<file path="config.mk">
export PLATFORM = asap7
export DESIGN_NAME = unified_mem_arbiter
export DESIGN_NICKNAME = d
export VERILOG_FILES = /design/src/rtl/unified_mem_arbiter.sv
export SDC_FILE = /design/constraint.sdc
export NUM_CORES = 1
export LEC_CHECK = 0
export BUFFER_PORTS_ARGS = -buffer_cell BUFx2_ASAP7_75t_R
export CORE_UTILIZATION = 50
export CORNER = WC
export CTS_CLUSTER_SIZE = 20
export DETAILED_ROUTE_END_ITERATION = 7
export PLACE_DENSITY_LB_ADDON = 0.12
export SKIP_CTS_REPAIR_TIMING = 1
export SLEW_MARGIN = 30
export SYNTH_ARGS = -nofsm -noshare
export SYNTH_HDL_FRONTEND = slang
export SYNTH_SLANG_ARGS = --single-unit
</file>
<file path="constraint.sdc">
# times in ps, capacitances in fF
create_clock -name clk -period 480 [get_ports clk]
set_clock_uncertainty 15 [all_clocks]
set_input_delay 144 -clock clk [delete_from_list [all_inputs] [get_ports clk]]
set_output_delay 144 -clock clk [all_outputs]
set_load 0.5 [all_outputs]
</file>
<file path="src/rtl/unified_mem_arbiter.sv">
// Shares one single-ported memory between instruction fetch and data access.
// Each transaction is granted in IDLE, then runs command, fixed wait states and a one-cycle response.
module unified_mem_arbiter #(
   parameter int ADDR_WIDTH   = 32,
   parameter int DATA_WIDTH   = 32,
   parameter int MEM_LATENCY  = 2,
   parameter int STARVE_LIMIT = 4
) (
   input  logic                  clk,
   input  logic                  rst_n,
   input  logic                  if_req,
   input  logic [ADDR_WIDTH-1:0] if_addr,
   output logic                  if_ready,
   output logic [DATA_WIDTH-1:0] if_rdata,
   input  logic                  dm_req,
   input  logic                  dm_we,
   input  logic [ADDR_WIDTH-1:0] dm_addr,
   input  logic [DATA_WIDTH-1:0] dm_wdata,
   input  logic [1:0]            dm_wtype,
   output logic                  dm_ready,
   output logic [DATA_WIDTH-1:0] dm_rdata,
   output logic                  mem_en,
   output logic                  mem_we,
   output logic [ADDR_WIDTH-1:0] mem_addr,
   output logic [DATA_WIDTH-1:0] mem_wdata,
   output logic [1:0]            mem_wtype,
   input  logic [DATA_WIDTH-1:0] mem_rdata,
   output logic                  busy
);

   typedef enum logic [1:0] {IDLE, CMD, WAIT, RESP} state_t;

   localparam logic [3:0] WAIT_INIT  = 4'(MEM_LATENCY - 1);
   localparam logic [3:0] STARVE_MAX = 4'(STARVE_LIMIT);

   state_t                  state;
   state_t                  state_next;
   logic                    owner_dm;
   logic [3:0]              wait_cnt;
   logic [3:0]              starve_cnt;
   logic [ADDR_WIDTH-1:0]   addr_q;
   logic                    we_q;
   logic [DATA_WIDTH-1:0]   wdata_q;
   logic [1:0]              wtype_q;
   logic [DATA_WIDTH-1:0]   if_rdata_q;
   logic [DATA_WIDTH-1:0]   dm_rdata_q;
   logic                    any_req;
   logic                    grant_dm;

   // Data port wins unless fetch has already been passed over STARVE_LIMIT times in a row.
   assign any_req  = if_req | dm_req;
   assign grant_dm = dm_req & ~(if_req & (starve_cnt == STARVE_MAX));

   always_ff @(posedge clk or negedge rst_n) begin
      if (!rst_n) begin
         state <= IDLE;
      end else begin
         state <= state_next;
      end
   end

   always_comb begin
      state_next = state;
      mem_en     = 1'b0;
      if_ready   = 1'b0;
      dm_ready   = 1'b0;
      busy       = 1'b1;
      case (state)
         IDLE: begin
            busy = 1'b0;
            if (any_req) begin
               state_next = CMD;
            end
         end
         CMD: begin
            mem_en     = 1'b1;
            state_next = we_q ? RESP : WAIT;
         end
         WAIT: begin
            if (wait_cnt == 4'd0) begin
               state_next = RESP;
            end
         end
         RESP: begin
            if_ready   = ~owner_dm;
            dm_ready   = owner_dm;
            state_next = IDLE;
         end
         default: state_next = IDLE;
      endcase
   end

   always_ff @(posedge clk or negedge rst_n) begin
      if (!rst_n) begin
         owner_dm   <= 1'b0;
         wait_cnt   <= 4'd0;
         starve_cnt <= 4'd0;
         addr_q     <= '0;
         we_q       <= 1'b0;
         wdata_q    <= '0;
         wtype_q    <= 2'b00;
         if_rdata_q <= '0;
         dm_rdata_q <= '0;
      end else begin
         if (state == IDLE) begin
            if (!if_req || !grant_dm) begin
               starve_cnt <= 4'd0;
            end else if (starve_cnt != STARVE_MAX) begin
               starve_cnt <= starve_cnt + 4'd1;
            end
            if (any_req) begin
               owner_dm <= grant_dm;
               addr_q   <= grant_dm ? dm_addr : if_addr;
               we_q     <= grant_dm & dm_we;
               if (grant_dm) begin
                  wdata_q <= dm_wdata;
                  wtype_q <= dm_wtype;
               end
            end
         end
         // Read data is captured on the edge that ends the last wait cycle.
         if (state == CMD) begin
            wait_cnt <= WAIT_INIT;
         end else if (state == WAIT) begin
            if (wait_cnt != 4'd0) begin
               wait_cnt <= wait_cnt - 4'd1;
            end else if (owner_dm) begin
               dm_rdata_q <= mem_rdata;
            end else begin
               if_rdata_q <= mem_rdata;
            end
         end
      end
   end

   assign mem_addr  = addr_q;
   assign mem_we    = we_q & mem_en;
   assign mem_wdata = wdata_q;
   assign mem_wtype = wtype_q;
   assign if_rdata  = if_rdata_q;
   assign dm_rdata  = dm_rdata_q;

endmodule

</file>
==> impl_metrics.env, run 1 <==
export IMPL_cap_viol_max_count=0
export IMPL_synthCells=673
export IMPL_synth_area_top_cells="DFFASRHQNx1 (54%), NAND2x1 (9.0%), OA21x2 (6.9%)"
export IMPL_grt_pass1_wl_mm=3.32
export IMPL_cp_top_family="flip-flops"
export IMPL_finalSetupViolations=5
export IMPL_grt_pass1_vias=6942
export IMPL_drc=0
export IMPL_dieArea_sq_um=261
export IMPL_ys_ff_latch=142
export IMPL_irDropWorstVdd_mv=3.23
export IMPL_first_pass_iters=4
export IMPL_cp_arrival_ps=371
export IMPL_tightest_slew_ps=207
export IMPL_cts_root_buffer="BUFx4"
export IMPL_synth_compound_area_share_pct=20.5
export IMPL_drive_gt1_share_pct=37.3
export IMPL_ant_nets=0
export IMPL_crit_chain="BUFx2, AND2x4, INVx3, BUFx2"
export IMPL_grt_use_total_pct=9.73
export IMPL_fmax_ghz=1.89
export IMPL_htree_levels=4
export IMPL_final_max_slew_viol_count=0
export IMPL_crit_buf_inv=3
export IMPL_yosysWarnings=1
export IMPL_rr_worst_depth=6
export IMPL_final_common_cell="BUFx2"
export IMPL_seq_area_sq_um=53.8
export IMPL_rows=52
export IMPL_criticalPathCategory="register to output port"
export IMPL_synth_cell_types=31
export IMPL_finalWeightedCongestion=0.551
export IMPL_coreArea_sq_um=198
export IMPL_clock_sinks=142
export IMPL_cpPeakStageDelay_ps=116
export IMPL_synth_top_area_cell="DFFASRHQNx1"
export IMPL_place_hpwl_mm=1.59
export IMPL_crit_required_ps=321
export IMPL_start_util_pct=50.6
export IMPL_path_depth=4
export IMPL_n_antenna_cell=0
export IMPL_synthAdderAreaFrac_pct=0.131
export IMPL_crit_path_end_kind="output port"
export IMPL_placed_area_sq_um=127
export IMPL_cts_buffers=17
export IMPL_grt_max_degree=68
export IMPL_synth_simple_area_share_pct=14.0
export IMPL_whs_ps=8.21
export IMPL_portBuffers=269
export IMPL_power_density_mw_per_mm2=11100
export IMPL_hp_class="input pin to async pin"
export IMPL_dr_first_iter_drc_count=120
export IMPL_vias=7220
export IMPL_io_pins=270
export IMPL_wl_mm=2.07
export IMPL_power_leakage_nw=1180
export IMPL_die_h_um=16.1
export IMPL_startpoint_type="register"
export IMPL_multi_input_area_sq_um=35.0
export IMPL_n_fill_cell=1067
export IMPL_cp_slowest_cell="DFFASRHQNx1"
export IMPL_synth_area_sq_um=100
export IMPL_yosysSeqAreaShare_pct=53.8
export IMPL_finalCriticalPeriod_ps=530
export IMPL_synth_comb_area_leader="compound AO/OA/AOI/OAI gates"
export IMPL_violations="setup timing"
export IMPL_clock_path_buffers=2
export IMPL_worst_slack_ps=-49.7
export IMPL_clk_pin_slew_ps=23
export IMPL_final_cell_mix="BUFx2 (278), INVx1 (144), DFFASRHQNx1 (142), TIEHIx1 (142), NAND2x1 (103)"
export IMPL_avgSynthCellArea_sq_um=0.149
export IMPL_post_synth_xor_area_fraction_pct=0.320
export IMPL_rsz0062_at_grt="yes"
export IMPL_die_w_um=16.1
export IMPL_outcome="finished with violations"
export IMPL_clk_latency_ps=122
export IMPL_crit_fanout=7
export IMPL_areaGrowthSynthToFinish_pct=32.3
export IMPL_layout_nets=1224
export IMPL_post_drt_wl_per_cell_um=1.71
export IMPL_slew_headroom_pct=35.3
export IMPL_yosysTopAreaCellShare_pct=53.8
export IMPL_crit_top_cell="BUFx2"
export IMPL_cts_tree="built"
export IMPL_fin_area_sq_um=132
export IMPL_hold_viol=0
export IMPL_overflow=0
export IMPL_vias_per_cell=5.99
export IMPL_fin_crit_sh_pct=110
export IMPL_utilization_pct=66.9
[flip-flops by register name (all words and copies together) (netlist names)]
signal	count
dm_rdata	32
if_rdata	32
mem_addr	32
mem_wdata	32
starve_cnt	4
wait_cnt	4
mem_wtype	2
state	2
owner_dm	1
we_q	1
[cells in the mapped netlist]
cell type	number
NOR2x1	33
BUFx4f	5
BUFx3	12
OA31x2	2
AND3x1	5
OA211x2	1
AND5x1	1
DFFASRHQNx1	142
AND2x2	1
TIEHIx1	1
OA21x2	68
NAND3x1	3
BUFx6f	7
AO31x2	2
AO21x1	40
OR5x1	1
XOR2x2	2
MAJx2	1
AO32x1	4
BUFx2	16
AND2x4	1
BUFx12f	4
AND4x1	4
AOI21x1	32
NAND2x1	103
INVx3	1
OR3x1	3
AOI22x1	32
INVx1	144
OAI22x1	1
OR4x1	1
[worst register-to-register path: stages (launching register included)]
cell	delay [ps]
DFFASRHQNx1	109
BUFx2	50
NAND3x1	22
OR5x1	88
BUFx6f	57
NAND2x1	47
OA21x2	36
[per-stage QoR]
| stage | TNS (ps) | worst slack, ps | cells | total power [mW] |
|---|---|---|---|---|
| finish | -213 | -49.7 | 1205 | 1.48 |
| global route | -298 | -63.8 | 1205 | 1.54 |
| CTS | -339 | -86.4 | 1200 | 1.48 |
| detailed placement | 0 | 48.7 | 1169 | 1.22 |
| global placement | 0 | 46.5 | 1169 | 1.21 |
| floorplan | 0 | 74.4 | 814 | 1.03 |
[per-layer routing]
layer  global-route usage [%]  up-vias  wire (um)
M1                          -     2785          -
M2                       21.4     3784        750
M3                       17.4      494        914
M4                       5.49      157        270
M5                       4.19        0        129
M6                          0        0          0
M7                          0        -          0
[power by group]
part           total (mW)  internal (mW)  leakage [nW]  switching [mW]
Clock               0.258          0.146          98.9           0.112
Sequential          0.583          0.482           361           0.101
Combinational       0.634          0.353           723           0.280
[cell type report]
cell class,count,area share (%)
Sequential cell,142,40.6
Tie cell,142,4.69
Timing Repair Buffer,300,17.2
Multi-Input combinational cell,341,26.4
Tap cell,104,2.29
Clock inverter,10,0.870
Clock buffer,21,3.06
Inverter,145,4.81
[path summary, 6_finish.rpt]
kind	slack [ps]	startpoint	endpoint
max in group asynchronous	277	rst_n	mem_addr[28]
min	8	rst_n	mem_wdata[20]
min in group clk	37	dm_wdata[10]	mem_wdata[10]
max	-50	state[0]	busy
min reg2reg	68	mem_addr[27]	mem_addr[27]
max reg2reg	21	state[0]	dm_rdata[4]
[cells by family (layout without fill, tap and decap cells)]
group / Yosys count / after routing
adders and majority gates: 1 / 1
buffers and inverters: 189 / 476
AOI/OAI and AO/OA: 182 / 182
DFF: 142 / 142
other: 1 / 142
and+or+nand+nor: 156 / 156
xor gates and xnor gates: 2 / 2
(Power assumes the default switching activity.)
==> run 2, diff against run 1 <==
==> constraint.sdc (replaced) <==
# times in ps, capacitances in fF
create_clock -name clk -period 679 [get_ports clk]
set_clock_uncertainty 15 [all_clocks]
set_input_delay 203.7 -clock clk [delete_from_list [all_inputs] [get_ports clk]]
set_output_delay 203.7 -clock clk [all_outputs]
set_load 0.5 [all_outputs]
==> run 2 against run 1 <==
The run now ends clean; flip-flop and latch count unchanged; total power decreased by 30%; cell count decreased by 1.2%; global-route usage increased by 0.18 points; critical path depth unchanged; clock power decreased by 29%; sequential power decreased by 29%; sequential share of layout area increased by 0.37 points; die area unchanged; clock-buffer cell count unchanged; non-clock buffer count decreased by 16; core utilization decreased by 0.61 points; critical path type unchanged; largest cell class unchanged; highest routed layer unchanged.
==> impl_metrics.env, run 2 (synthesis gave the netlist of run 1 again) <==
export IMPL_grt_pass1_wl_mm=3.38
export IMPL_fin_crit_sh_pct=96.2
export IMPL_hp_class="input pin to async pin"
export IMPL_power_mw=1.03
export IMPL_htree_levels=4
export IMPL_areaGrowthSynthToFinish_pct=31.1
export IMPL_vias_per_cell=6.09
export IMPL_cp_top_family="flip-flops"
export IMPL_grt_use_total_pct=9.91
export IMPL_cts_buffers=17
export IMPL_place_hpwl_mm=1.59
export IMPL_power_leakage_nw=1160
export IMPL_final_common_cell="BUFx2"
export IMPL_clk_latency_ps=123
export IMPL_start_util_pct=50.6
export IMPL_swShare_pct=33.7
export IMPL_finalWeightedCongestion=0.546
export IMPL_die_h_um=16.1
export IMPL_netSwitchingPower_mw=0.348
export IMPL_power_density_mw_per_mm2=7880
export IMPL_dr_first_iter_drc_count=181
export IMPL_cp_slowest_cell="DFFASRHQNx1"
export IMPL_clock_path_buffers=2
export IMPL_final_cell_mix="BUFx2 (272), INVx1 (144), DFFASRHQNx1 (142), TIEHIx1 (142), NAND2x1 (103)"
export IMPL_coreArea_sq_um=198
export IMPL_p_int_mw=0.684
export IMPL_overflow=0
export IMPL_cp_arrival_ps=435
export IMPL_crit_chain="INVx1, NAND2x1, INVx1, BUFx2"
export IMPL_rows=52
export IMPL_cpPeakStageDelay_ps=163
export IMPL_crit_path_end_kind="output port"
export IMPL_cts_root_buffer="BUFx4"
export IMPL_cap_viol_max_count=0
export IMPL_sequentialPowerShare_pct=40.2
export IMPL_finalSetupViolations=0
export IMPL_n_fill_cell=1141
export IMPL_final_max_slew_viol_count=0
export IMPL_dieArea_sq_um=261
export IMPL_wl_mm=2.11
export IMPL_vias=7248
export IMPL_clk_pin_slew_ps=22
export IMPL_drive_gt1_share_pct=36.5
export IMPL_clockPowerShare_pct=17.6
export IMPL_slew_headroom_pct=38.0
export IMPL_crit_fanout=13
export IMPL_grt_busiest_layer="M2"
export IMPL_utilization_pct=66.3
export IMPL_hold_viol=0
export IMPL_n_antenna_cell=0
export IMPL_rsz0062_at_grt="no"
export IMPL_crit_required_ps=460
export IMPL_grtUsagem3_pct=17.8
export IMPL_layout_nets=1208
export IMPL_fmax_ghz=1.53
export IMPL_portBuffers=269
export IMPL_startpoint_type="register"
export IMPL_grt_pass1_vias=6867
export IMPL_post_drt_wl_per_cell_um=1.77
export IMPL_clock_sinks=142
export IMPL_tightest_slew_ps=198
export IMPL_grt_max_degree=89
export IMPL_crit_top_cell="INVx1"
export IMPL_grt_util_m4_pct=5.36
export IMPL_criticalPathCategory="register to output port"
export IMPL_m2_usage_pct=21.7
export IMPL_finalCriticalPeriod_ps=653
export IMPL_whs_ps=60.2
export IMPL_first_pass_iters=4
export IMPL_p_comb_share_pct=42.2
export IMPL_crit_buf_inv=3
export IMPL_drc=0
export IMPL_die_w_um=16.1
export IMPL_irDropWorstVdd_mv=2.38
export IMPL_fin_setup_tns_ps=0
export IMPL_cts_tree="built"
export IMPL_io_pins=270
export IMPL_outcome="complete, no violations"
export IMPL_ant_nets=0
-- run 2: metrics by stage --
stage	instance area, sq um	worst slack [ps]	cells
after floorplan	106	219	814
after global placement	126	141	1156
after detailed placement	126	131	1156
after CTS	131	24.5	1188
after global routing	131	1.23	1190
final	131	25.7	1190
-- run 2: power groups by stage --
stage | registers, mW | logic (mW) | clock network, mW
after CTS | 0.416 | 0.439 | 0.184
final | 0.415 | 0.436 | 0.182
after floorplan | 0.405 | 0.324 | 0
after global routing | 0.422 | 0.464 | 0.191
after global placement | 0.418 | 0.433 | 0
after detailed placement | 0.418 | 0.438 | 0
-- run 2: layout make-up --
| cell class | count | area [sq um] | share of cell area [%] |
|---|---|---|---|
| Clock inverter | 11 | 0.991 | 0.756 |
| Inverter | 145 | 6.37 | 4.86 |
| Clock buffer | 21 | 4.02 | 3.07 |
| Tie cell | 142 | 6.21 | 4.73 |
| Timing Repair Buffer | 284 | 21.8 | 16.6 |
| Tap cell | 104 | 3.03 | 2.31 |
| Multi-Input combinational cell | 341 | 35.0 | 26.7 |
| Sequential cell | 142 | 53.8 | 41.0 |
-- run 2: worst paths after layout --
path	startpoint	end	slack [ps]	depth (start not counted)
worst max register to register	state[0]	mem_addr[25]	159	6
max in group asynchronous	rst_n	mem_addr[22]	371	4
min in group clk	mem_addr[10]	mem_addr[10]	69	1
worst min-delay path	rst_n	if_rdata[13]	60	1
worst min register to register	mem_addr[10]	mem_addr[10]	69	1
worst max-delay path	state[0]	mem_en	26	4
-- run 2: layer usage --
layer	share of wire [%]	wire (um)	up-vias
M1	-	-	2754
M2	35	737	3850
M3	45	957	475
M4	13	274	169
M5	6.6	139	0
M6	0	0	0
M7	0	0	-
-- run 2: worst reg2reg max path: cells and delay by family (launching register included) --
kind            cells  stage delay (ps)
compound gates      3              128
buf+inv             2              114
flops               1              162
simple gates        1               66
==> run 3, diff against run 2 <==
--- a/config.mk
+++ b/config.mk
@@ -8,6 +8,8 @@
 export BUFFER_PORTS_ARGS = -buffer_cell BUFx2_ASAP7_75t_R
 export CORE_UTILIZATION = 50
 export CORNER = WC
+export CTS_BUF_LIST = BUFx2_ASAP7_75t_R BUFx4_ASAP7_75t_R BUFx8_ASAP7_75t_R
+export CTS_CLUSTER_DIAMETER = 30
 export CTS_CLUSTER_SIZE = 20
 export DETAILED_ROUTE_END_ITERATION = 7
 export PLACE_DENSITY_LB_ADDON = 0.12
==> run 3 against run 2 <==
Combinational power about the same; cell count unchanged; via count up 0.37%; largest power group unchanged; largest cell class unchanged; fmax up 1.2%; clock power down 16%.
==> impl_metrics.env, run 3 (synthesis gave the netlist of run 1 again) <==
export IMPL_outcome="complete, no violations"
export IMPL_worst_slack_ps=33.6
export IMPL_crit_chain="INVx1, NAND2x1, INVx1, BUFx2"
export IMPL_sequentialPowerShare_pct=41.3
export IMPL_crit_path_end_kind="output port"
export IMPL_placed_area_sq_um=126
export IMPL_hp_class="input pin to async pin"
export IMPL_utilization_pct=65.9
export IMPL_clk_latency_ps=114
export IMPL_grt_pass1_vias=6846
export IMPL_post_place_ws_ps=131
export IMPL_grt_pass1_wl_mm=3.37
export IMPL_overflow=0
export IMPL_power_density_mw_per_mm2=7700
export IMPL_htree_levels=4
export IMPL_final_common_cell="BUFx2"
export IMPL_dr_first_iter_drc_count=210
export IMPL_dieArea_sq_um=261
export IMPL_rsz0062_at_grt="no"
export IMPL_fin_area_sq_um=130
export IMPL_vias_per_cell=6.11
export IMPL_hold_viol=0
export IMPL_p_int_mw=0.658
export IMPL_crit_required_ps=460
export IMPL_cts_tree="built"
export IMPL_areaGrowthSynthToFinish_pct=30.3
export IMPL_clockPowerShare_pct=15.2
export IMPL_clock_sinks=142
export IMPL_cp_arrival_ps=427
export IMPL_coreArea_sq_um=198
export IMPL_swShare_pct=34.3
export IMPL_fmax_ghz=1.55
export IMPL_cp_slowest_cell="DFFASRHQNx1"
export IMPL_clock_path_buffers=2
export IMPL_place_hpwl_mm=1.59
export IMPL_crit_fanout=13
export IMPL_route_m3_wl_um=951
export IMPL_io_pins=270
export IMPL_startpoint_type="register"
export IMPL_final_max_slew_viol_count=0
export IMPL_crit_top_cell="INVx1"
export IMPL_tightest_slew_ps=200
export IMPL_cpPeakStageDelay_ps=164
export IMPL_clk_pin_slew_ps=25
export IMPL_criticalPathCategory="register to output port"
export IMPL_post_drt_wl_per_cell_um=1.77
export IMPL_drt_m2_wl_um=736
export IMPL_finalWeightedCongestion=0.546
export IMPL_drive_gt1_share_pct=36.5
export IMPL_finalCriticalPeriod_ps=645
export IMPL_final_cell_mix="BUFx2 (272), INVx1 (144), DFFASRHQNx1 (142), TIEHIx1 (142), NAND2x1 (103)"
export IMPL_netSwitchingPower_mw=0.345
export IMPL_first_pass_iters=3
export IMPL_cap_viol_max_count=0
export IMPL_cts_root_buffer="BUFx4"
export IMPL_vias=7275
export IMPL_wl_mm=2.11
export IMPL_n_antenna_cell=0
export IMPL_irDropWorstVdd_mv=2.36
export IMPL_routed_top_layer="M5"
export IMPL_start_util_pct=50.6
export IMPL_cts_buffers=17
export IMPL_p_comb_share_pct=43.4
export IMPL_fin_crit_sh_pct=95.1
export IMPL_die_w_um=16.1
export IMPL_slew_headroom_pct=37.4
export IMPL_portBuffers=269
export IMPL_dr_wl_m4_um=277
export IMPL_grt_use_total_pct=9.89
export IMPL_grt_max_degree=89
export IMPL_cp_top_family="flip-flops"
export IMPL_finalSetupViolations=0
export IMPL_die_h_um=16.1
export IMPL_power_leakage_nw=1140
export IMPL_fin_setup_tns_ps=0
export IMPL_drc=0
export IMPL_ant_nets=0
export IMPL_crit_buf_inv=3
export IMPL_layout_nets=1208
export IMPL_rows=52
==> run 3: changes by cell type in the layout (fill, tap and decap cells not counted), sizes merged <==
| cell | before | now |
|---|---|---|
| INV | 156 | 158 |
| BUF | 305 | 303 |
==> run 3: power groups by stage <==
stage               Combinational [mW]  Clock, mW  Sequential (mW)
global route                     0.464      0.162            0.422
global placement                 0.433          0            0.418
CTS                              0.439      0.155            0.415
finish                           0.436      0.153            0.415
detailed placement               0.438          0            0.418
floorplan                        0.324          0            0.405
==> run 3: stage by stage <==
stage / instances / hold slack, ps / power (mW)
finish: 1190 / 67.5 / 1.00
global route: 1190 / 57.4 / 1.05
CTS: 1188 / 69.1 / 1.01
detailed placement: 1156 / 68.3 / 0.856
global placement: 1156 / 68.6 / 0.851
floorplan: 814 / 65.4 / 0.729
==> run 3: routing by layer <==
metal	up-vias	global-route usage, %
M1	2754	-
M2	3844	21.7
M3	502	17.7
M4	175	5.36
M5	0	4.58
M6	0	0
M7	-	0
==> run 3: final cells by class <==
class | instances | area, sq um
clock buffer | 19 | 3.15
clock inverter | 13 | 1.11
fill | 1145 | 67.4
inverter | 145 | 6.37
multi-input combinational | 341 | 35.0
sequential | 142 | 53.8
tap | 104 | 3.03
tie | 142 | 6.21
timing repair buffer | 284 | 21.8
==> run 3: path summary, 6_finish.rpt <==
| kind | start | depth (start not counted) | end | slack (ps) |
|---|---|---|---|---|
| worst max-delay path | state[0] | 4 | mem_en | 34 |
| worst min-delay path | rst_n | 1 | if_rdata[13] | 68 |
| worst max register to register | state[0] | 6 | mem_addr[25] | 157 |
| worst min register to register | mem_addr[28] | 1 | mem_addr[28] | 69 |
| max in group asynchronous | rst_n | 4 | state[0] | 366 |
| min in group clk | mem_addr[28] | 1 | mem_addr[28] | 69 |
